Note: the PDK is modified. The flow below ran on ASAP7 with modified .lib files, in which the cells' delays, pin capacitances and power were randomly rescaled. The results are therefore not those of the original ASAP7. The other PDK files (.lef, .gds, wire RC) are unchanged.

## src/rtl/lsu_pkg.sv

```systemverilog
// Shared types and constants for the load/store unit: FSM state encoding,
// the byte-access request latch and the byte-lane helper functions.
package lsu_pkg;

   localparam int WORD_ADDR_W = 8;
   localparam int DATA_W      = 16;
   localparam int BYTE_W      = 8;

   typedef enum logic [1:0] {
      IDLE,
      READ,
      WRITE,
      RESP
   } lsu_state_t;

   // Request fields that only matter for byte accesses.
   typedef struct packed {
      logic              is_byte;
      logic              is_signed;
      logic              lane;
      logic [BYTE_W-1:0] wbyte;
   } lsu_byte_req_t;

   // Little-endian lane select followed by zero- or sign-extension.
   function automatic logic [DATA_W-1:0] extract_byte(
      input logic [DATA_W-1:0] word,
      input logic              lane,
      input logic              sign_ext
   );
      logic [BYTE_W-1:0] sel;
      sel = lane ? word[DATA_W-1:BYTE_W] : word[BYTE_W-1:0];
      return {{(DATA_W-BYTE_W){sign_ext & sel[BYTE_W-1]}}, sel};
   endfunction

   // Replace one lane of the word, keeping the other lane as read.
   function automatic logic [DATA_W-1:0] merge_byte(
      input logic [DATA_W-1:0] word,
      input logic              lane,
      input logic [BYTE_W-1:0] wbyte
   );
      return lane ? {wbyte, word[BYTE_W-1:0]} : {word[DATA_W-1:BYTE_W], wbyte};
   endfunction

endpackage

```

## src/rtl/load_store_unit_byte_lane.sv

```systemverilog
// lsu_byte_lane: combinational byte extract/extend for loads and byte merge
// for read-modify-write stores. Instantiated only when LSU_BYTE_ACCESS_EN is defined.
module lsu_byte_lane
   import lsu_pkg::*;
(
   input  logic [DATA_W-1:0] word,
   input  logic              lane,
   input  logic              sign_ext,
   input  logic [BYTE_W-1:0] wbyte,
   output logic [DATA_W-1:0] load_data,
   output logic [DATA_W-1:0] merged
);

   assign load_data = extract_byte(word, lane, sign_ext);
   assign merged    = merge_byte(word, lane, wbyte);

endmodule

```

## src/rtl/load_store_unit.sv

```systemverilog
// load_store_unit: sequences one CPU load/store at a time onto a 256x16 memory.
// Byte loads and read-modify-write byte stores are built only with LSU_BYTE_ACCESS_EN.
module load_store_unit #(
   parameter int ADDR_W = 9,
   parameter int DATA_W = 16
) (
   input  logic              clk,
   input  logic              rst_n,
   input  logic              req_valid,
   output logic              req_ready,
   input  logic              req_we,
   input  logic              req_byte,
   input  logic              req_signed,
   input  logic [ADDR_W-1:0] req_addr,
   input  logic [DATA_W-1:0] req_wdata,
   output logic              resp_valid,
   input  logic              resp_ready,
   output logic [DATA_W-1:0] resp_rdata,
   output logic [ADDR_W-2:0] mem_addr,
   output logic [DATA_W-1:0] mem_wdata,
   output logic              mem_read_en,
   output logic              mem_write_en,
   input  logic [DATA_W-1:0] mem_rdata
);
   import lsu_pkg::*;

   lsu_state_t        state_q, state_d;
   logic              accept;
   logic              byte_req;
   logic              we_q;
   logic [ADDR_W-2:0] mem_addr_q;
   logic [DATA_W-1:0] mem_wdata_q;
   logic [DATA_W-1:0] resp_rdata_q;
   logic [DATA_W-1:0] load_result;
   logic [DATA_W-1:0] store_word;

`ifdef LSU_BYTE_ACCESS_EN
   lsu_byte_req_t     byte_q;
   logic [DATA_W-1:0] lane_load;
   logic [DATA_W-1:0] lane_merged;

   always_ff @(posedge clk or negedge rst_n) begin
      if (!rst_n) begin
         byte_q <= '0;
      end else if (accept) begin
         byte_q <= '{is_byte:   req_byte,
                     is_signed: req_signed,
                     lane:      req_addr[0],
                     wbyte:     req_wdata[BYTE_W-1:0]};
      end
   end

   lsu_byte_lane u_byte_lane (
      .word      (mem_rdata),
      .lane      (byte_q.lane),
      .sign_ext  (byte_q.is_signed),
      .wbyte     (byte_q.wbyte),
      .load_data (lane_load),
      .merged    (lane_merged)
   );

   assign byte_req    = req_byte;
   assign load_result = byte_q.is_byte ? lane_load : mem_rdata;
   assign store_word  = lane_merged;
`else
   // Byte controls and the lane bit have no function in a word-only build.
   logic unused_ok;
   assign unused_ok = &{1'b0, req_byte, req_signed, req_addr[0]};

   assign byte_req    = 1'b0;
   assign load_result = mem_rdata;
   // Stores never pass through READ here, so this path is never selected.
   assign store_word  = mem_rdata;
`endif

   assign accept = req_ready & req_valid;

   // NOTE: sequential state uses non-blocking (<=) so every flop samples pre-edge values.
   always_ff @(posedge clk or negedge rst_n) begin
      if (!rst_n) begin
         state_q <= IDLE;
      end else begin
         state_q <= state_d;
      end
   end

   // NOTE: every output gets a default before the case, so no latches are inferred.
   always_comb begin
      state_d      = state_q;
      req_ready    = 1'b0;
      resp_valid   = 1'b0;
      mem_read_en  = 1'b0;
      mem_write_en = 1'b0;
      case (state_q)
         IDLE: begin
            req_ready = 1'b1;
            if (req_valid) begin
               state_d = (req_we && !byte_req) ? WRITE : READ;
            end
         end
         READ: begin
            mem_read_en = 1'b1;
            state_d     = we_q ? WRITE : RESP;
         end
         WRITE: begin
            mem_write_en = 1'b1;
            state_d      = RESP;
         end
         RESP: begin
            resp_valid = 1'b1;
            if (resp_ready) begin
               state_d = IDLE;
            end
         end
         default: state_d = IDLE;
      endcase
   end

   // Address and write data are registered at accept so they are stable for the
   // whole access and simply hold afterwards.
   always_ff @(posedge clk or negedge rst_n) begin
      if (!rst_n) begin
         we_q         <= 1'b0;
         mem_addr_q   <= '0;
         mem_wdata_q  <= '0;
         resp_rdata_q <= '0;
      end else begin
         if (accept) begin
            we_q       <= req_we;
            mem_addr_q <= req_addr[ADDR_W-1:1];
            if (req_we && !byte_req) begin
               mem_wdata_q <= req_wdata;
            end
         end
         if (state_q == READ) begin
            if (we_q) begin
               mem_wdata_q <= store_word;
            end else begin
               resp_rdata_q <= load_result;
            end
         end
         if (state_q == WRITE) begin
            resp_rdata_q <= '0;
         end
      end
   end

   assign mem_addr   = mem_addr_q;
   assign mem_wdata  = mem_wdata_q;
   assign resp_rdata = resp_rdata_q;

endmodule

```

## config.mk

```make
export PLATFORM = asap7
export DESIGN_NAME = load_store_unit
export DESIGN_NICKNAME = d
export VERILOG_FILES = /design/src/rtl/lsu_pkg.sv /design/src/rtl/load_store_unit_byte_lane.sv /design/src/rtl/load_store_unit.sv
export SDC_FILE = /design/constraint.sdc
export NUM_CORES = 1
export LEC_CHECK = 0
export ABC_AREA = 1
export BC_NLDM_LIB_FILES = /design/modified/asap7sc7p5t_AO_RVT_FF_nldm_211120.lib /design/modified/asap7sc7p5t_INVBUF_RVT_FF_nldm_220122.lib /design/modified/asap7sc7p5t_OA_RVT_FF_nldm_211120.lib /design/modified/asap7sc7p5t_SIMPLE_RVT_FF_nldm_211120.lib /design/modified/asap7sc7p5t_SEQ_RVT_FF_nldm_220123.lib
export BUFFER_PORTS_ARGS = -buffer_cell BUFx2_ASAP7_75t_R
export CAP_MARGIN = 20
export CELL_PAD_IN_SITES_DETAIL_PLACEMENT = 1
export CELL_PAD_IN_SITES_GLOBAL_PLACEMENT = 2
export CORE_UTILIZATION = 30
export CORNER = BC
export DETAILED_ROUTE_END_ITERATION = 6
export HOLD_SLACK_MARGIN = 5.0
export PLACE_DENSITY = 0.82
export SLEW_MARGIN = 30
export SYNTH_ARGS = -nofsm -noshare
export SYNTH_HDL_FRONTEND = slang
export SYNTH_HIERARCHICAL = 1
export SYNTH_MINIMUM_KEEP_SIZE = 0
export SYNTH_SLANG_ARGS = --single-unit
```

## constraint.sdc

```tcl
# times in ps, capacitances in fF
create_clock -name clk -period 170 [get_ports clk]
set_input_delay 34 -clock clk [delete_from_list [all_inputs] [get_ports clk]]
set_output_delay 34 -clock clk [all_outputs]
set_load 1 [all_outputs]
```

## asap7_excerpts/config.mk

```make
# From asap7/config.mk (excerpt)
# The design's config.mk overrides what is set with ?=.
export DONT_USE_CELLS          = *x1p*_ASAP7* *xp*_ASAP7*
export DONT_USE_CELLS          += SDF* ICG*
export IO_PLACER_H             ?= M4
export IO_PLACER_V             ?= M5
export PLACE_DENSITY ?= 0.60
export MIN_ROUTING_LAYER       ?= M2
export MIN_CLK_ROUTING_LAYER   ?= M4
export MAX_ROUTING_LAYER       ?= M7
```

## asap7_excerpts/tech.lef

```lef
# From asap7/lef/asap7_tech_1x_201209.lef (excerpt)
LAYER M1
  TYPE ROUTING ;
  DIRECTION VERTICAL ;
  PITCH 0.036 ;
  WIDTH 0.018 ;
END M1
LAYER M2
  TYPE ROUTING ;
  DIRECTION HORIZONTAL ;
  WIDTH 0.018 ;
  PITCH 0.045 0.036 ;
END M2
LAYER M3
  TYPE ROUTING ;
  DIRECTION VERTICAL ;
  PITCH 0.036 ;
  WIDTH 0.018 ;
END M3
LAYER M4
  TYPE ROUTING ;
  DIRECTION HORIZONTAL ;
  PITCH 0.048 ;
  WIDTH 0.024 ;
END M4
LAYER M5
  TYPE ROUTING ;
  DIRECTION VERTICAL ;
  PITCH 0.048 ;
  WIDTH 0.024 ;
END M5
LAYER M6
  TYPE ROUTING ;
  DIRECTION HORIZONTAL ;
  PITCH 0.064 ;
  WIDTH 0.032 ;
END M6
LAYER M7
  TYPE ROUTING ;
  DIRECTION VERTICAL ;
  PITCH 0.064 ;
  WIDTH 0.032 ;
  TYPE ROUTING ;
  DIRECTION VERTICAL ;
END M7
# From asap7/lef/asap7sc7p5t_28_R_1x_220121a.lef (excerpt)
SITE asap7sc7p5t
  CLASS CORE ;
  SIZE 0.054 BY 0.270 ;
END asap7sc7p5t
```

## asap7_excerpts/setRC.tcl

```tcl
# From asap7/setRC.tcl (excerpt)
# kohm/um and fF/um, for estimates until the routed wires are extracted.
set_layer_rc -layer M2 -resistance 4.62311E-02 -capacitance 1.84542E-01
set_layer_rc -layer M3 -resistance 3.63251E-02 -capacitance 1.53955E-01
set_layer_rc -layer M4 -resistance 2.03083E-02 -capacitance 1.89434E-01
set_layer_rc -layer M5 -resistance 1.93005E-02 -capacitance 1.71593E-01
set_layer_rc -layer M6 -resistance 1.18619E-02 -capacitance 1.76146E-01
set_layer_rc -layer M7 -resistance 1.25311E-02 -capacitance 1.47030E-01
set_wire_rc -signal -resistance 3.23151E-02 -capacitance 1.73323E-01
set_wire_rc -clock -resistance 5.13971E-02 -capacitance 1.44549E-01
```

## asap7_excerpts/modified/cells.lib

```liberty
/* modified .lib (not the original values) */
/* An excerpt, not the whole library; the values are the modified ones that the flow read. It holds,
   for a selection of cell families, the type with the most instances after synthesis of run 1. Some
   cells of the worst setup path after synthesis of run 1 are included. Delay tables are given for
   some arcs of that path, cut to the rows and columns near its slews and loads. Of an arc's
   conditions, only those that set its delay on the path are kept. Further tables are examples, with
   their first few index points only. All files have the units and conditions of the first.
   Everything else is left out. */
/* /design/modified/asap7sc7p5t_AO_RVT_FF_nldm_211120.lib (modified) */
library (asap7sc7p5t_AO_RVT_FF_nldm_211120) {
  delay_model : table_lookup;
  capacitive_load_unit (1,ff);
  leakage_power_unit : "1pW";
  time_unit : "1ps";
  voltage_unit : "1V";
  input_threshold_pct_fall : 50;
  input_threshold_pct_rise : 50;
  nom_voltage : 0.77;
  output_threshold_pct_fall : 50;
  output_threshold_pct_rise : 50;
  slew_lower_threshold_pct_fall : 10;
  slew_lower_threshold_pct_rise : 10;
  slew_upper_threshold_pct_fall : 90;
  slew_upper_threshold_pct_rise : 90;
  lu_table_template (delay_template_7x7_x1) {
    variable_1 : input_net_transition;
    variable_2 : total_output_net_capacitance;
  }
  power_lut_template (power_template_7x7_x1) {
    variable_1 : input_transition_time;
    variable_2 : total_output_net_capacitance;
  }
  cell (AOI21x1_ASAP7_75t_R) {
    area : 0.11664;
    leakage_power () {
      value : 39.5884;
    }
    pin (Y) {
      direction : output;
      function : "(!A1 * !B) + (!A2 * !B)";
      timing () {
        related_pin : "B";
        timing_sense : negative_unate;
        timing_type : combinational;
        when : "(A1 * !A2)";
        cell_rise (delay_template_7x7_x1) {
          index_1 ("10, 20, 40");
          index_2 ("0.36, 0.72");
          values ( \
            "6.68152, 7.50701", \
            "8.39703, 9.49877", \
            "10.7422, 12.1617" \
          );
        }
      }
      internal_power () {
        related_pin : "B";
        when : "(!A1 * !A2)";
        rise_power (power_template_7x7_x1) {
          index_1 ("5, 10, 20");
          index_2 ("0.36, 0.72");
          values ( \
            "0.467712, 0.474598", \
            "0.459841, 0.463661", \
            "0.465954, 0.46732" \
          );
        }
      }
    }
    pin (A1) {
      direction : input;
      capacitance : 1.01663;
    }
    pin (A2) {
      direction : input;
      capacitance : 0.893611;
    }
    pin (B) {
      direction : input;
      capacitance : 1.01813;
    }
  }
}
/* /design/modified/asap7sc7p5t_INVBUF_RVT_FF_nldm_220122.lib (modified) */
library (asap7sc7p5t_INVBUF_RVT_FF_nldm_211120) {
  lu_table_template (delay_template_7x7_x1) {
    variable_1 : input_net_transition;
    variable_2 : total_output_net_capacitance;
  }
  power_lut_template (power_template_7x7_x1) {
    variable_1 : input_transition_time;
    variable_2 : total_output_net_capacitance;
  }
  cell (BUFx2_ASAP7_75t_R) {
    area : 0.0729;
    leakage_power () {
      value : 63.4944;
    }
    pin (Y) {
      direction : output;
      function : "A";
    }
    pin (A) {
      direction : input;
      capacitance : 0.438552;
    }
  }
  cell (BUFx6f_ASAP7_75t_R) {
    area : 0.1458;
    pin (Y) {
      direction : output;
      function : "A";
      timing () {
        related_pin : "A";
        timing_sense : positive_unate;
        timing_type : combinational;
        cell_fall (delay_template_7x7_x1) {
          index_1 ("5, 10, 20");
          index_2 ("2.88, 5.76, 11.52, 23.04");
          values ( \
            "13.9945, 15.9516, 19.2404, 25.0747", \
            "16.0381, 17.9809, 21.294, 27.1165", \
            "19.7287, 21.7016, 24.954, 30.7733" \
          );
        }
      }
    }
    pin (A) {
      direction : input;
      capacitance : 1.0132;
    }
  }
  cell (INVx1_ASAP7_75t_R) {
    area : 0.04374;
    leakage_power () {
      value : 14.025;
    }
    pin (Y) {
      direction : output;
      function : "!A";
      internal_power () {
        related_pin : "A";
        rise_power (power_template_7x7_x1) {
          index_1 ("5, 10");
          index_2 ("0.72, 1.44, 2.88");
          values ( \
            "0.184215, 0.189724, 0.194245", \
            "0.177367, 0.180683, 0.184039" \
          );
        }
      }
    }
    pin (A) {
      direction : input;
      capacitance : 0.519624;
    }
  }
  cell (INVx4_ASAP7_75t_R) {
    area : 0.08748;
    pin (Y) {
      direction : output;
      function : "!A";
      timing () {
        related_pin : "A";
        timing_sense : negative_unate;
        timing_type : combinational;
        cell_rise (delay_template_7x7_x1) {
          index_1 ("10, 20, 40");
          index_2 ("2.88, 5.76, 11.52");
          values ( \
            "8.85853, 12.0402, 17.4897", \
            "11.6303, 15.7893, 22.2058", \
            "15.4126, 20.907, 29.5454" \
          );
        }
      }
    }
    pin (A) {
      direction : input;
      capacitance : 1.97091;
    }
  }
}
/* /design/modified/asap7sc7p5t_SIMPLE_RVT_FF_nldm_211120.lib (modified) */
library (asap7sc7p5t_SIMPLE_RVT_FF_nldm_250407) {
  lu_table_template (delay_template_7x7) {
    variable_1 : input_net_transition;
    variable_2 : total_output_net_capacitance;
  }
  cell (AND2x2_ASAP7_75t_R) {
    area : 0.08748;
    cell_leakage_power : 67.6282;
    leakage_power () {
      value : 67.6282;
    }
    pin (Y) {
      direction : output;
      function : "(A * B)";
      timing () {
        related_pin : "A";
        timing_sense : positive_unate;
        timing_type : combinational;
        cell_rise (delay_template_7x7) {
          index_1 ("5, 10, 20");
          index_2 ("1.44, 2.88");
          values ( \
            "19.2043, 22.4927", \
            "20.4862, 23.7714", \
            "22.7738, 26.0765" \
          );
        }
      }
    }
    pin (A) {
      direction : input;
      capacitance : 0.486353;
    }
    pin (B) {
      direction : input;
      capacitance : 0.496229;
    }
  }
  cell (NAND2x2_ASAP7_75t_R) {
    area : 0.1458;
    cell_leakage_power : 87.6282;
    leakage_power () {
      value : 87.6282;
    }
    pin (Y) {
      direction : output;
      function : "(!A) + (!B)";
      timing () {
        related_pin : "A";
        timing_sense : negative_unate;
        timing_type : combinational;
        cell_rise (delay_template_7x7) {
          index_1 ("5, 10");
          index_2 ("1.44, 2.88, 5.76");
          values ( \
            "11.6304, 14.677, 20.5908", \
            "14.1164, 17.1815, 23.133" \
          );
        }
      }
    }
    pin (A) {
      direction : input;
      capacitance : 1.93116;
    }
    pin (B) {
      direction : input;
      capacitance : 2.04402;
    }
  }
  cell (NOR2x1_ASAP7_75t_R) {
    area : 0.08748;
    cell_leakage_power : 22.019;
    leakage_power () {
      value : 22.019;
    }
    pin (Y) {
      direction : output;
      function : "(!A * !B)";
      timing () {
        related_pin : "B";
        timing_sense : negative_unate;
        timing_type : combinational;
        cell_fall (delay_template_7x7) {
          index_1 ("20, 40, 80, 160");
          index_2 ("0.72, 1.44");
          values ( \
            "9.51511, 12.3406", \
            "12.0055, 15.6783", \
            "15.3, 20.1322", \
            "19.7103, 26.0809" \
          );
        }
      }
    }
    pin (A) {
      direction : input;
      capacitance : 0.926024;
    }
    pin (B) {
      direction : input;
      capacitance : 0.938561;
    }
  }
  cell (TIEHIx1_ASAP7_75t_R) {
    area : 0.04374;
    cell_leakage_power : 0.33729;
    leakage_power () {
      value : 0.33729;
    }
    pin (H) {
      direction : output;
      function : "1";
    }
  }
}
/* /design/modified/asap7sc7p5t_SEQ_RVT_FF_nldm_220123.lib (modified) */
library (asap7sc7p5t_SEQ_RVT_FF_nldm_220123) {
  lu_table_template (delay_template_7x7) {
    variable_1 : input_net_transition;
    variable_2 : total_output_net_capacitance;
  }
  power_lut_template (passive_power_template_7x1) {
    variable_1 : input_transition_time;
  }
  cell (DFFASRHQNx1_ASAP7_75t_R) {
    area : 0.37908;
    leakage_power () {
      value : 148.723;
    }
    pin (QN) {
      direction : output;
      function : "IQN";
      timing () {
        related_pin : "CLK";
        timing_sense : non_unate;
        timing_type : rising_edge;
        cell_fall (delay_template_7x7) {
          index_1 ("5, 10");
          index_2 ("0.72, 1.44");
          values ( \
            "33.2354, 36.801", \
            "34.6297, 38.1999" \
          );
        }
      }
    }
    pin (CLK) {
      direction : input;
      capacitance : 0.477994;
      internal_power () {
        when : "(!D * !RESETN * !SETN * !QN)";
        rise_power (passive_power_template_7x1) {
          index_1 ("5, 10");
          values ( \
            "0.478335, 0.471414" \
          );
        }
      }
    }
    pin (D) {
      direction : input;
      capacitance : 0.592258;
    }
    pin (RESETN) {
      direction : input;
      capacitance : 0.762764;
    }
    pin (SETN) {
      direction : input;
      capacitance : 1.10624;
    }
    ff (IQN,IQNN) {
      clear : "!SETN";
      clocked_on : "CLK";
      next_state : "!D";
      preset : "!RESETN";
    }
  }
}
```

# results with the modified .lib
---- Word-level counts from Yosys, hierarchy flattened ----
Index checks and enable logic that the tools add are counted.
operators by class
  bitwise operators ....................... 1
  multiplexer cells ....................... 16
  equal/unequal tests ..................... 6
  reductions and logical operators ........ 4
operators by type and width
  cell                                                                     count
  16-bit 2-to-1 mux                                                        7
  2-bit case mux with 4 select lines                                       1
  2-bit 2-to-1 mux                                                         3
  1-bit 2-to-1 mux                                                         5
  2-bit == test, second input constant                                     2
  2-bit inequality test, second input constant                             2
  2-bit AND reduction                                                      2
  2-bit by 1-bit == test with 1-bit output, second input constant          1
  2-bit logical NOT                                                        1
  2-bit by 1-bit inequality test with 1-bit output, second input constant  1
  2-bit nonzero test                                                       1
  1-bit bitwise AND                                                        1
storage, ports and cells
  register bits after elaboration ......... 43
  logic and storage cells ................. 32
  input bits .............................. 48

---- Depth between registers and ports, before layout ----
Gate-level depths: netlist of run 1.
  word-level depth ........................ 6
  mapped depth ............................ 7

---- Worst setup path after synthesis of run 1 ----
No wires, ideal clock.
  kind .................................... register -> register
  start ................................... register state_q[1]
  end ..................................... register mem_wdata_q[0], in the netlist mem_wdata[0]
  setup slack ............................. -1.3 ps
  data arrival time ....................... 157.7 ps
  clock period less this slack ............ 171.3 ps
  setup time .............................. 13.6 ps
  cell stages (with the launch flop) ...... 7
  cell sequence ........................... DFFASRHQNx1 -> BUFx6f -> INVx4 -> NOR3x1 -> INVx2 -> NOR2x1 -> AOI21x1
between the ends
  cells in the longest elaborated chain, start to end .. 6
  elaborated cells between the ends (all ways) .. 7
  classes of those cells .................. 1 x eq/ne; 4 x mux; 1 x bitwise; 1 x reduce/logical
RTL lines
  what                      line                    text
  start: declaration        load_store_unit.sv:27   lsu_state_t state_q, state_d;
  start signal: assignment  load_store_unit.sv:83   state_q <= state_d;
  2-bit logical NOT         load_store_unit.sv:94   case (state_q)
  1-bit 2-to-1 mux          load_store_unit.sv:94
  1-bit bitwise AND         load_store_unit.sv:76   assign accept = req_ready & req_valid;
  16-bit 2-to-1 mux         load_store_unit.sv:128  if (accept) begin
  16-bit 2-to-1 mux         load_store_unit.sv:136  if (we_q) begin
  16-bit 2-to-1 mux (*)     load_store_unit.sv:135  if (state_q == READ) begin
  end signal: assignment    load_store_unit.sv:132  mem_wdata_q <= req_wdata;
  end signal: assignment    load_store_unit.sv:137  mem_wdata_q <= store_word;
  end: declaration          load_store_unit.sv:32   logic [DATA_W-1:0] mem_wdata_q;
Mark *: on every way between the ends. The rest lies on a longest branch, timed or not.
A chain may end at the register's enable or synchronous reset.

---- Worst setup path after layout of run 1 ----
  start ................................... register state_q[0]
  end ..................................... output req_ready
between the ends
  cells in the longest elaborated chain, start to end .. 2
RTL lines
  what               line                   text
  2-bit logical NOT  load_store_unit.sv:94
  1-bit 2-to-1 mux   load_store_unit.sv:94
  end: declaration   load_store_unit.sv:10  output logic req_ready,
No other way between the ends.

---- The excerpt's cells in the synthesized netlist of run 1 ----
instances and area
  library cell      count  total area (um2)
  INVx1             61     2.668
  DFFASRHQNx1       43     16.300
  AOI21x1           35     4.082
  NOR2x1            30     2.624
  AND2x2            10     0.875
  BUFx2             7      0.510
  BUFx6f            4      0.583
  NAND2x2           1      0.146
  INVx4             1      0.087
  TIEHIx1           1      0.044
  other types (12)  67     8.558
  total             260    36.479

---- Cell delays on the worst setup path before layout of run 1 ----
No wires, ideal clock.
launch
  kind .................................... register -> register
  launch clock arrival .................... 0.0 ps
arc by arc
  library cell  arc        transitions   slew at the input (ps)  load (fF)  arc delay (ps)
  DFFASRHQNx1   CLK -> QN  rise -> fall  0.0                     1.01       33.3
  BUFx6f        A -> Y     fall -> fall  14.8                    6.72       20.3
  INVx4         A -> Y     fall -> rise  11.1                    5.24       11.9
  NOR3x1        A -> Y     rise -> fall  14.9                    7.54       28.3
  INVx2         A -> Y     fall -> rise  49.9                    9.39       40.7
  NOR2x1        B -> Y     rise -> fall  52.8                    1.02       14.7
  AOI21x1       B -> Y     fall -> rise  17.4                    0.59       8.6
at the end point
  data arrival time ....................... 157.7 ps
  required time ........................... 156.4 ps
  setup slack ............................. -1.3 ps

# results with the modified .lib
==> results.py, run 1 <==
metrics = {
    "route": {
        "first_pass_iters": 2,
        "route.layer.m2.wl_um": 337,
        "dr.first_iter.drc_count": 29,
        "wl_um": 891,
        "detail-route-antenna-nets": 0,
        "m3WireLength_um": 433,
        "drc": 0,
        "routed-via-count": 2868,
        "drt-wirelength-per-cell_um": 1.69,
        "m4WireLength_um": 66,
        "viasPerCell": 5.43,
    },
    "critical_path": {
        "crit_path_start": "state_q[0]",
        "cp.arrival_ps": 152,
        "critPathKind": "flop to primary output",
        "cp_slowest_cell": "DFFASRHQNx1",
        "cp_cell_sequence": "INVx8, NOR2x2, BUFx3",
        "critical-path-top-delay-family": "flip-flops",
        "max_stage_delay_ps": 58,
        "cp.required_ps": 136,
        "endpoint_kind": "primary output",
        "start_kind": "flop",
        "path_buf_inv": 2,
        "reg2reg_from": "state_q[0]",
        "critPathMaxFanout": 4,
    },
    "sta": {
        "skew_ps": 3.03,
        "min_period_ps": 186,
        "hold-worst-slack_ps": 9.03,
        "fin_ws_ps": -16.2,
        "worstMarginPinSlew_ps": 54.2,
        "fin_crit_sh_pct": 110,
        "fmax_mhz": 5370,
        "setup_violations": 45,
        "hold_viol": 0,
        "rsz0062_at_grt": "yes",
        "maxSlewViolCount": 0,
        "max_slew_margin_pct": 83.1,
    },
    "floorplan": {
        "dieArea_um2": 170,
        "coreArea_um2": 118,
        "start_util_pct": 30.8,
        "die_h_um": 13.0,
        "io_pins": 92,
        "die_w_um": 13.0,
        "rows": 40,
    },
    "cells_and_area": {
        "final_nets": 495,
        "num_antenna_cells": 0,
        "final_layout_size_suffix_gt1_share_pct": 44.0,
        "syn_to_final_growth_pct": 46.4,
        "fillers": 802,
    },
    "power": {
        "p_seq_share_pct": 37.6,
        "power.leakage_nw": 17.0,
        "p_sw_mw": 0.790,
        "power_mw": 2.45,
        "netSwitchingFraction_pct": 32.3,
        "internal_power_mw": 1.66,
        "p_clk_share_pct": 8.1,
        "comb_power_share_pct": 54.3,
        "ir_drop_v": 0.0115,
        "cellPowerDensity_nw_per_um2": 45900,
    },
    "cts": {
        "cts_tree": "built",
        "cts_root_buf": "BUFx4",
        "numCtsBuffers": 5,
        "cts.sinks": 43,
        "ctsHtreeMaxLevel": 2,
        "cts_buffer_depth": 2,
        "path_clk_slew_ps": 22,
        "clk_latency_ps": 50,
    },
    "logic_synthesis": {
        "synth_top_area_share_pct": 44.7,
        "yosysSeqAreaShare_pct": 44.7,
        "synthArstFlopShare_pct": 100,
        "synth.avg_cell_area_um2": 0.140,
        "synth_most_common_cell": "INVx1",
        "ys.flop_type": "DFFASRHQNx1",
        "synth_area_um2": 36.5,
        "syn_inst": 260,
        "yosysTopAreaCell": "DFFASRHQNx1",
        "yosys_register_bits": 43,
        "synthTopCellsByArea": "DFFASRHQNx1 45%, AOI21x1 11%, INVx1 7.3%, NOR2x1 7.2%, AOI22x1 6.4%",
        "synth_common_cells": "61 x INVx1, 43 x DFFASRHQNx1, 35 x AOI21x1",
        "yosys_warnings": 32,
        "synth_cell_types": 22,
    },
    "outcome": {
        "violations": "setup timing",
        "run_status": "finished, violations left",
    },
    "global_routing": {
        "grt_usage_pct": 6.44,
        "grt_pass1_wl_um": 1380,
        "grt-ovfl-total": 0,
        "grt_max_degree": 30,
        "grt_pass1_vias": 2979,
    },
    "flow_run": {
        "maxCapViolations": 0,
    },
    "hold_path": {
        "min-delay-start": "req_addr[2]",
        "hp-class": "input pin to flop",
    },
    "placed_design": {
        "dp_hpwl_um": 656,
        "gp_congestion": 0.506,
        "port_buffers": 88,
    },
}
[layout make-up]
class / count / area, um2 / share of cell area, %
Inverter: 74 / 3.73 / 6.99
Sequential cell: 43 / 16.3 / 30.5
Clock inverter: 3 / 0.219 / 0.410
Tie cell: 43 / 1.88 / 3.52
Tap cell: 80 / 2.33 / 4.37
Multi-Input combinational cell: 128 / 15.4 / 28.9
Timing Repair Buffer: 152 / 13.0 / 24.3
Clock buffer: 5 / 0.510 / 0.956
[timing repair]
action | in CTS | in global routing
endpoints found under the hold margin | 45 | 0
endpoints found under the setup margin | 4 | 45
gates resized for setup | 11 | 23
setup buffers | 8 | 8
pin swaps | 2 | 1
gates cloned | 0 | 6
hold buffers | 27 | 0
[metrics by stage]
stage | cell area [um2] | setup slack, ps | util, % | cells | setup TNS (ps)
floorplan | 38.3 | 3.32 | - | 302 | 0
global placement | 47.2 | 8.56 | 39.9 | 472 | 0
detailed placement | 47.2 | 6.47 | 39.9 | 472 | 0
CTS | 51.1 | -16.2 | 43.2 | 515 | -79.3
global route | 53.4 | -21.9 | 45.1 | 528 | -624
finish | 53.4 | -16.2 | 45.1 | 528 | -385
[cell usage in the layout (no fill, tap or decap), drive strengths merged]
cell	netlist	layout
AO221	1	1
NOR2	31	31
NOR3	8	8
AO31	6	6
BUF	14	157
AOI22	16	16
DFFASRHQN	43	43
AO21	20	20
TIEHI	1	43
NAND2	1	1
AOI21	35	35
AND2	10	10
INV	74	77
[metal layers]
metal | up-vias | GRT usage, % | part of all wire (%)
M7 | - | 0 | 0
M6 | 0 | 0 | 0
M5 | 0 | 2.72 | 6.1
M4 | 57 | 2.30 | 7.4
M3 | 132 | 13.0 | 49
M2 | 1552 | 13.6 | 38
M1 | 1127 | - | -
[worst min-delay path: cells and delay by family]
family,cells,cell delay (ps)
buffers and inverters,2,27
AO/OA/AOI/OAI,1,12
[registers in the layout (all words and copies together) (netlist names)]
| register | flops |
|---|---|
| mem_wdata | 16 |
| resp_rdata | 16 |
| mem_addr | 8 |
| state_q | 2 |
| we_q | 1 |
[worst paths after layout]
| kind | to | slack (ps) | cells past startpoint |
|---|---|---|---|
| setup / recovery | req_ready | -16 | 3 |
| hold / removal | mem_addr[1] | 9 | 3 |
| setup reg to reg | resp_rdata[13] | -15 | 8 |
| hold reg to reg | mem_wdata[14] | 40 | 2 |
| max in group asynchronous | resp_rdata[12] | 138 | 3 |
| min in group asynchronous | state_q[1] | 15 | 3 |
[power by group through the flow]
| stage | clock network, mW | registers [mW] | logic (mW) |
|---|---|---|---|
| 2_1_floorplan | 0 | 0.912 | 0.903 |
| 3_3_place_gp | 0 | 0.935 | 1.14 |
| 3_5_place_dp | 0 | 0.939 | 1.15 |
| 4_1_cts | 0.205 | 0.920 | 1.25 |
| 5_1_grt | 0.216 | 0.931 | 1.41 |
| 6_report | 0.198 | 0.921 | 1.33 |
[cell families (layout without fill, tap and decap cells)]
| group | count (synthesis) | after routing | share of synthesized area [%] |
|---|---|---|---|
| AOI/OAI and AO/OA | 78 | 78 | 26.6 |
| buffers and inverters | 88 | 234 | 14.3 |
| DFF | 43 | 43 | 44.7 |
| other | 1 | 43 | 0.120 |
| and+or+nand+nor | 50 | 50 | 14.3 |
Power figures use the tool's default switching activity.
==> inputs of run 2 (changes only) <==
Settings changed: CAP_MARGIN 20 to 25, CELL_PAD_IN_SITES_DETAIL_PLACEMENT 1 to default, CELL_PAD_IN_SITES_GLOBAL_PLACEMENT 2 to default, CORE_UTILIZATION 30 to 47.
# results with the modified .lib
==> run 2 against run 1 <==
Critical path depth increased by 1. The flow still finishes with violations (setup timing). Final cell count down 3.4%. Combinational power about the same. Sequential power down 0.8%. Via count is 0.49% lower. Register-to-register slack improved by 3 ps. Global-route usage increased by 2.2 points. Die area decreased by 31%.
==> results.py, run 2 (synthesis gave the netlist of run 1 again) <==
metrics = {
    "outcome": {
        "run_status": "finished, violations left",
        "violations": "setup timing",
    },
    "placed_design": {
        "gp_congestion": 0.573,
        "port_buffers": 88,
        "dp_hpwl_um": 606,
    },
    "power": {
        "comb_power_share_pct": 55.1,
        "netSwitchingFraction_pct": 32.3,
        "cellPowerDensity_nw_per_um2": 45900,
        "ir_drop_v": 0.00979,
        "p_clk_share_pct": 6.9,
        "power.leakage_nw": 16.7,
        "power_mw": 2.40,
        "p_seq_share_pct": 38.0,
        "p_sw_mw": 0.775,
        "internal_power_mw": 1.63,
    },
    "sta": {
        "rsz0062_at_grt": "yes",
        "fmax_mhz": 5430,
        "hold-worst-slack_ps": 11.1,
        "setup_tns_ps": -178,
        "fin_ws_ps": -14.1,
        "fin_crit_sh_pct": 108,
        "setup_violations": 35,
        "min_period_ps": 184,
        "worstMarginPinSlew_ps": 70.3,
        "max_slew_margin_pct": 78.0,
        "maxSlewViolCount": 0,
        "hold_viol": 0,
        "skew_ps": 4.50,
    },
    "route": {
        "viasPerCell": 5.60,
        "routed-via-count": 2854,
        "wl_um": 797,
        "route.layer.m2.wl_um": 265,
        "m3WireLength_um": 391,
        "detail-route-antenna-nets": 0,
        "first_pass_iters": 3,
        "m4WireLength_um": 78,
        "drt-wirelength-per-cell_um": 1.56,
        "dr.first_iter.drc_count": 19,
        "drc": 0,
    },
    "cts": {
        "path_clk_slew_ps": 33,
        "cts_root_buf": "BUFx2",
        "cts.sinks": 43,
        "cts_tree": "built",
        "clk_latency_ps": 46,
        "cts_buffer_depth": 2,
        "numCtsBuffers": 5,
        "ctsHtreeMaxLevel": 2,
    },
    "critical_path": {
        "cp.required_ps": 136,
        "worst-path-stages": 4,
        "cp_slowest_cell": "DFFASRHQNx1",
        "cp_cell_sequence": "BUFx6f, INVx8, NOR2x2, BUFx6f",
        "cp.arrival_ps": 150,
        "critical-path-top-delay-family": "buffers and inverters",
        "ff2ff_path_depth": 8,
        "critPathKind": "flop to primary output",
        "max_stage_delay_ps": 47,
        "start_kind": "flop",
        "path_common_cell": "BUFx6f",
        "path_buf_inv": 3,
        "endpoint_kind": "primary output",
        "critPathMaxFanout": 4,
    },
    "cells_and_area": {
        "final_common_cell": "BUFx2",
        "final_nets": 493,
        "final_layout_size_suffix_gt1_share_pct": 43.9,
        "num_antenna_cells": 0,
        "fin_util_pct": 69.3,
        "mostFrequentLayoutCells": "115 x BUFx2, 60 x INVx1, 43 x DFFASRHQNx1, 43 x TIEHIx1, 35 x AOI21x1",
        "syn_to_final_growth_pct": 43.6,
    },
    "floorplan": {
        "die_h_um": 10.8,
        "io_pins": 92,
        "start_util_pct": 48.3,
        "die_w_um": 10.8,
        "rows": 32,
        "dieArea_um2": 117,
        "coreArea_um2": 75.6,
    },
    "global_routing": {
        "grt-ovfl-total": 0,
        "grt_pass1_vias": 2885,
        "grt_pass1_wl_um": 1270,
        "grt_usage_pct": 8.66,
        "grt_max_degree": 21,
    },
    "flow_run": {
        "maxCapViolations": 0,
    },
    "hold_path": {
        "hp-class": "input pin to asynchronous set/reset pin",
    },
}
==> run 2: cell count changes in the layout (fill, tap and decap cells not counted), moves of 2 or more <==
cell / change
NOR2x1: -2
INVx2: +2
BUFx2: +2
NOR3x1: +2
NOR2x2: +2
NOR3x2: -2
BUFx4: -4
==> run 2: power by group through the flow <==
stage	clock network, mW	logic [mW]	registers, mW
floorplan	0	0.903	0.912
global placement	0	1.13	0.934
detailed placement	0	1.15	0.938
CTS	0.168	1.25	0.917
global route	0.179	1.39	0.922
finish	0.165	1.33	0.914
==> run 2: routing by layer <==
layer	share of wire [%]	track usage, %	vias up
M1	-	-	1125
M2	33	17.5	1509
M3	49	18.0	159
M4	9.8	3.14	61
M5	7.7	3.78	0
M6	0	0	0
M7	0	0	-
==> run 2: per-stage QoR <==
stage          cell area (um2)  cells  setup slack [ps]
4_1_cts                   50.8    500             -17.4
3_3_place_gp              46.9    456              6.48
3_5_place_dp              46.9    456              4.70
6_report                  52.4    510             -14.1
2_1_floorplan             38.3    302              3.32
5_1_grt                   52.4    510             -20.6
==> run 2: path summary, 6_finish.rpt <==
| path | start | end | slack, ps |
|---|---|---|---|
| max | state_q[0] | req_ready | -14 |
| min | rst_n | mem_wdata[4] | 11 |
| max reg2reg | state_q[0] | mem_wdata[5] | -12 |
| min reg2reg | mem_wdata[14] | mem_wdata[14] | 41 |
| max in group asynchronous | rst_n | mem_wdata[5] | 104 |
| min in group clk | req_wdata[1] | mem_wdata[1] | 12 |
==> run 2: timing repair <==
item,4_1_cts,5_1_grt
hold buffers,26,0
hold endpoints to repair,50,0
setup endpoints to repair,7,43
resized for setup,17,14
cloned,2,3
setup buffers,8,7
pin swaps,14,2
==> run 2: area by class of cell <==
type | instances | area [um2]
clock inverters | 2 | 0.117
repair inverters | 1 | 0.0729
fillers | 386 | 23.2
flip-flops and latches | 43 | 16.3
well taps | 64 | 1.87
multi-input cells | 128 | 15.3
tie cells | 43 | 1.88
inverters | 74 | 3.73
clock buffers | 6 | 0.467
repair buffers | 149 | 12.7
==> inputs of run 3 (changes only) <==
Settings changed: REMOVE_ABC_BUFFERS from default to 1.
# results with the modified .lib
==> run 3 against run 2 <==
The run still ends with setup timing unresolved. Fmax shrank 2.6%. Die area is the same. Combinational power grew 3%. Setup slack lost 4.9 ps. Total power grew 2.3%. Clock power grew 2%. Global-route usage shrank 0.33 points. Clock skew shrank 0.53 ps.
==> results.py, run 3 (synthesis gave the netlist of run 1 again) <==
metrics = {
    "route": {
        "detail-route-antenna-nets": 0,
        "drc": 0,
        "routed-via-count": 2884,
        "drt-wirelength-per-cell_um": 1.60,
        "routed.top_layer": "M5",
        "wl_um": 809,
        "route.layer.m2.wl_um": 249,
        "m4WireLength_um": 68,
        "dr.first_iter.drc_count": 59,
        "m3WireLength_um": 431,
        "viasPerCell": 5.70,
        "first_pass_iters": 4,
    },
    "power": {
        "internal_power_mw": 1.65,
        "p_seq_share_pct": 37.6,
        "ir_drop_v": 0.0111,
        "p_clk_share_pct": 6.9,
        "netSwitchingFraction_pct": 33.0,
        "power_mw": 2.46,
        "cellPowerDensity_nw_per_um2": 46700,
        "p_sw_mw": 0.812,
        "comb_power_share_pct": 55.5,
        "power.leakage_nw": 16.7,
    },
    "sta": {
        "max_slew_margin_pct": 77.9,
        "rsz0062_at_grt": "yes",
        "hold_viol": 0,
        "fin_ws_ps": -19.1,
        "min_period_ps": 189,
        "fmax_mhz": 5290,
        "fin_crit_sh_pct": 111,
        "setup_violations": 41,
        "skew_ps": 3.97,
        "maxSlewViolCount": 0,
        "worstMarginPinSlew_ps": 70.6,
        "setup_tns_ps": -183,
        "hold-worst-slack_ps": 12.9,
    },
    "cells_and_area": {
        "mostFrequentLayoutCells": "115 x BUFx2, 52 x INVx1, 43 x DFFASRHQNx1, 43 x TIEHIx1, 35 x AOI21x1",
        "final_layout_size_suffix_gt1_share_pct": 46.8,
        "final_cells": 506,
        "num_antenna_cells": 0,
        "stdcell_area_um2": 52.7,
        "final_common_cell": "BUFx2",
        "fin_util_pct": 69.8,
        "final_nets": 489,
        "seqCellArea_um2": 16.3,
        "fillers": 375,
        "syn_to_final_growth_pct": 44.6,
        "multi_input_area_um2": 15.9,
    },
    "critical_path": {
        "start_kind": "flop",
        "critPathKind": "flop to primary output",
        "endpoint_kind": "primary output",
        "critPathMaxFanout": 4,
        "cp.required_ps": 136,
        "cp.arrival_ps": 155,
    },
    "global_routing": {
        "grt_usage_pct": 8.33,
        "grt-ovfl-total": 0,
        "grt_pass1_vias": 2896,
        "grt_max_degree": 27,
        "grt_pass1_wl_um": 1230,
    },
    "floorplan": {
        "coreArea_um2": 75.6,
        "dieArea_um2": 117,
        "start_util_pct": 48.3,
        "io_pins": 92,
        "die_h_um": 10.8,
        "rows": 32,
        "die_w_um": 10.8,
    },
    "cts": {
        "clk_latency_ps": 45,
        "path_clk_slew_ps": 33,
        "ctsHtreeMaxLevel": 2,
        "cts_root_buf": "BUFx2",
        "numCtsBuffers": 5,
        "cts_buffer_depth": 2,
        "cts_tree": "built",
        "cts.sinks": 43,
    },
    "outcome": {
        "run_status": "finished, violations left",
        "violations": "setup timing",
    },
    "placed_design": {
        "dp.cells": 455,
        "pre_cts_ws_ps": 7.86,
        "dp_hpwl_um": 580,
        "port_buffers": 88,
        "placed_area_um2": 46.6,
        "gp_congestion": 0.589,
    },
    "flow_run": {
        "maxCapViolations": 0,
    },
    "hold_path": {
        "hp-class": "input pin to flop",
    },
}
run 3: critical path, stage by stage, from the launching register on:
cell and delay, ps:
DFFASRHQNx1 60, BUFx3 27, NOR2x2 7, BUFx3 15
run 3: layout make-up:
class | instances | area share, %
Sequential cell | 43 | 30.9
Multi-Input combinational cell | 128 | 30.2
Timing Repair Buffer | 145 | 23.3
Inverter | 74 | 7.30
Tie cell | 43 | 3.57
Tap cell | 64 | 3.54
Clock buffer | 6 | 0.885
Clock inverter | 2 | 0.221
Timing Repair inverter | 1 | 0.138
run 3: metal layers:
layer	track usage, %	vias to the layer above
M7	0	-
M3	18.6	178
M4	2.10	67
M1	-	1115
M6	0	0
M5	4.11	0
M2	15.6	1524
run 3: what timing repair did:
action / in CTS / in global routing
endpoints found under the setup margin: 4 / 45
pin swaps: 3 / 20
cloned: 0 / 5
hold buffers: 26 / 0
endpoints found under the hold margin: 36 / 0
gates resized for setup: 14 / 42
setup buffers: 7 / 5
run 3: power groups by stage:
| stage | sequential [mW] | clock [mW] | combinational (mW) |
|---|---|---|---|
| after CTS | 0.917 | 0.172 | 1.24 |
| after global routing | 0.935 | 0.181 | 1.43 |
| after floorplan | 0.947 | 0 | 0.808 |
| final | 0.926 | 0.169 | 1.37 |
| after detailed placement | 0.937 | 0 | 1.14 |
| after global placement | 0.934 | 0 | 1.13 |
run 3: worst paths after layout:
check | from | to | slack (ps) | depth (start not counted)
min in group asynchronous | rst_n | mem_addr[5] | 18 | 3
max in group asynchronous | rst_n | resp_rdata[6] | 126 | 3
min reg2reg | mem_wdata[10] | mem_wdata[10] | 41 | 2
max reg2reg | state_q[0] | mem_addr[3] | -7 | 6
max | state_q[0] | resp_valid | -19 | 3
min | req_addr[8] | mem_addr[7] | 13 | 3
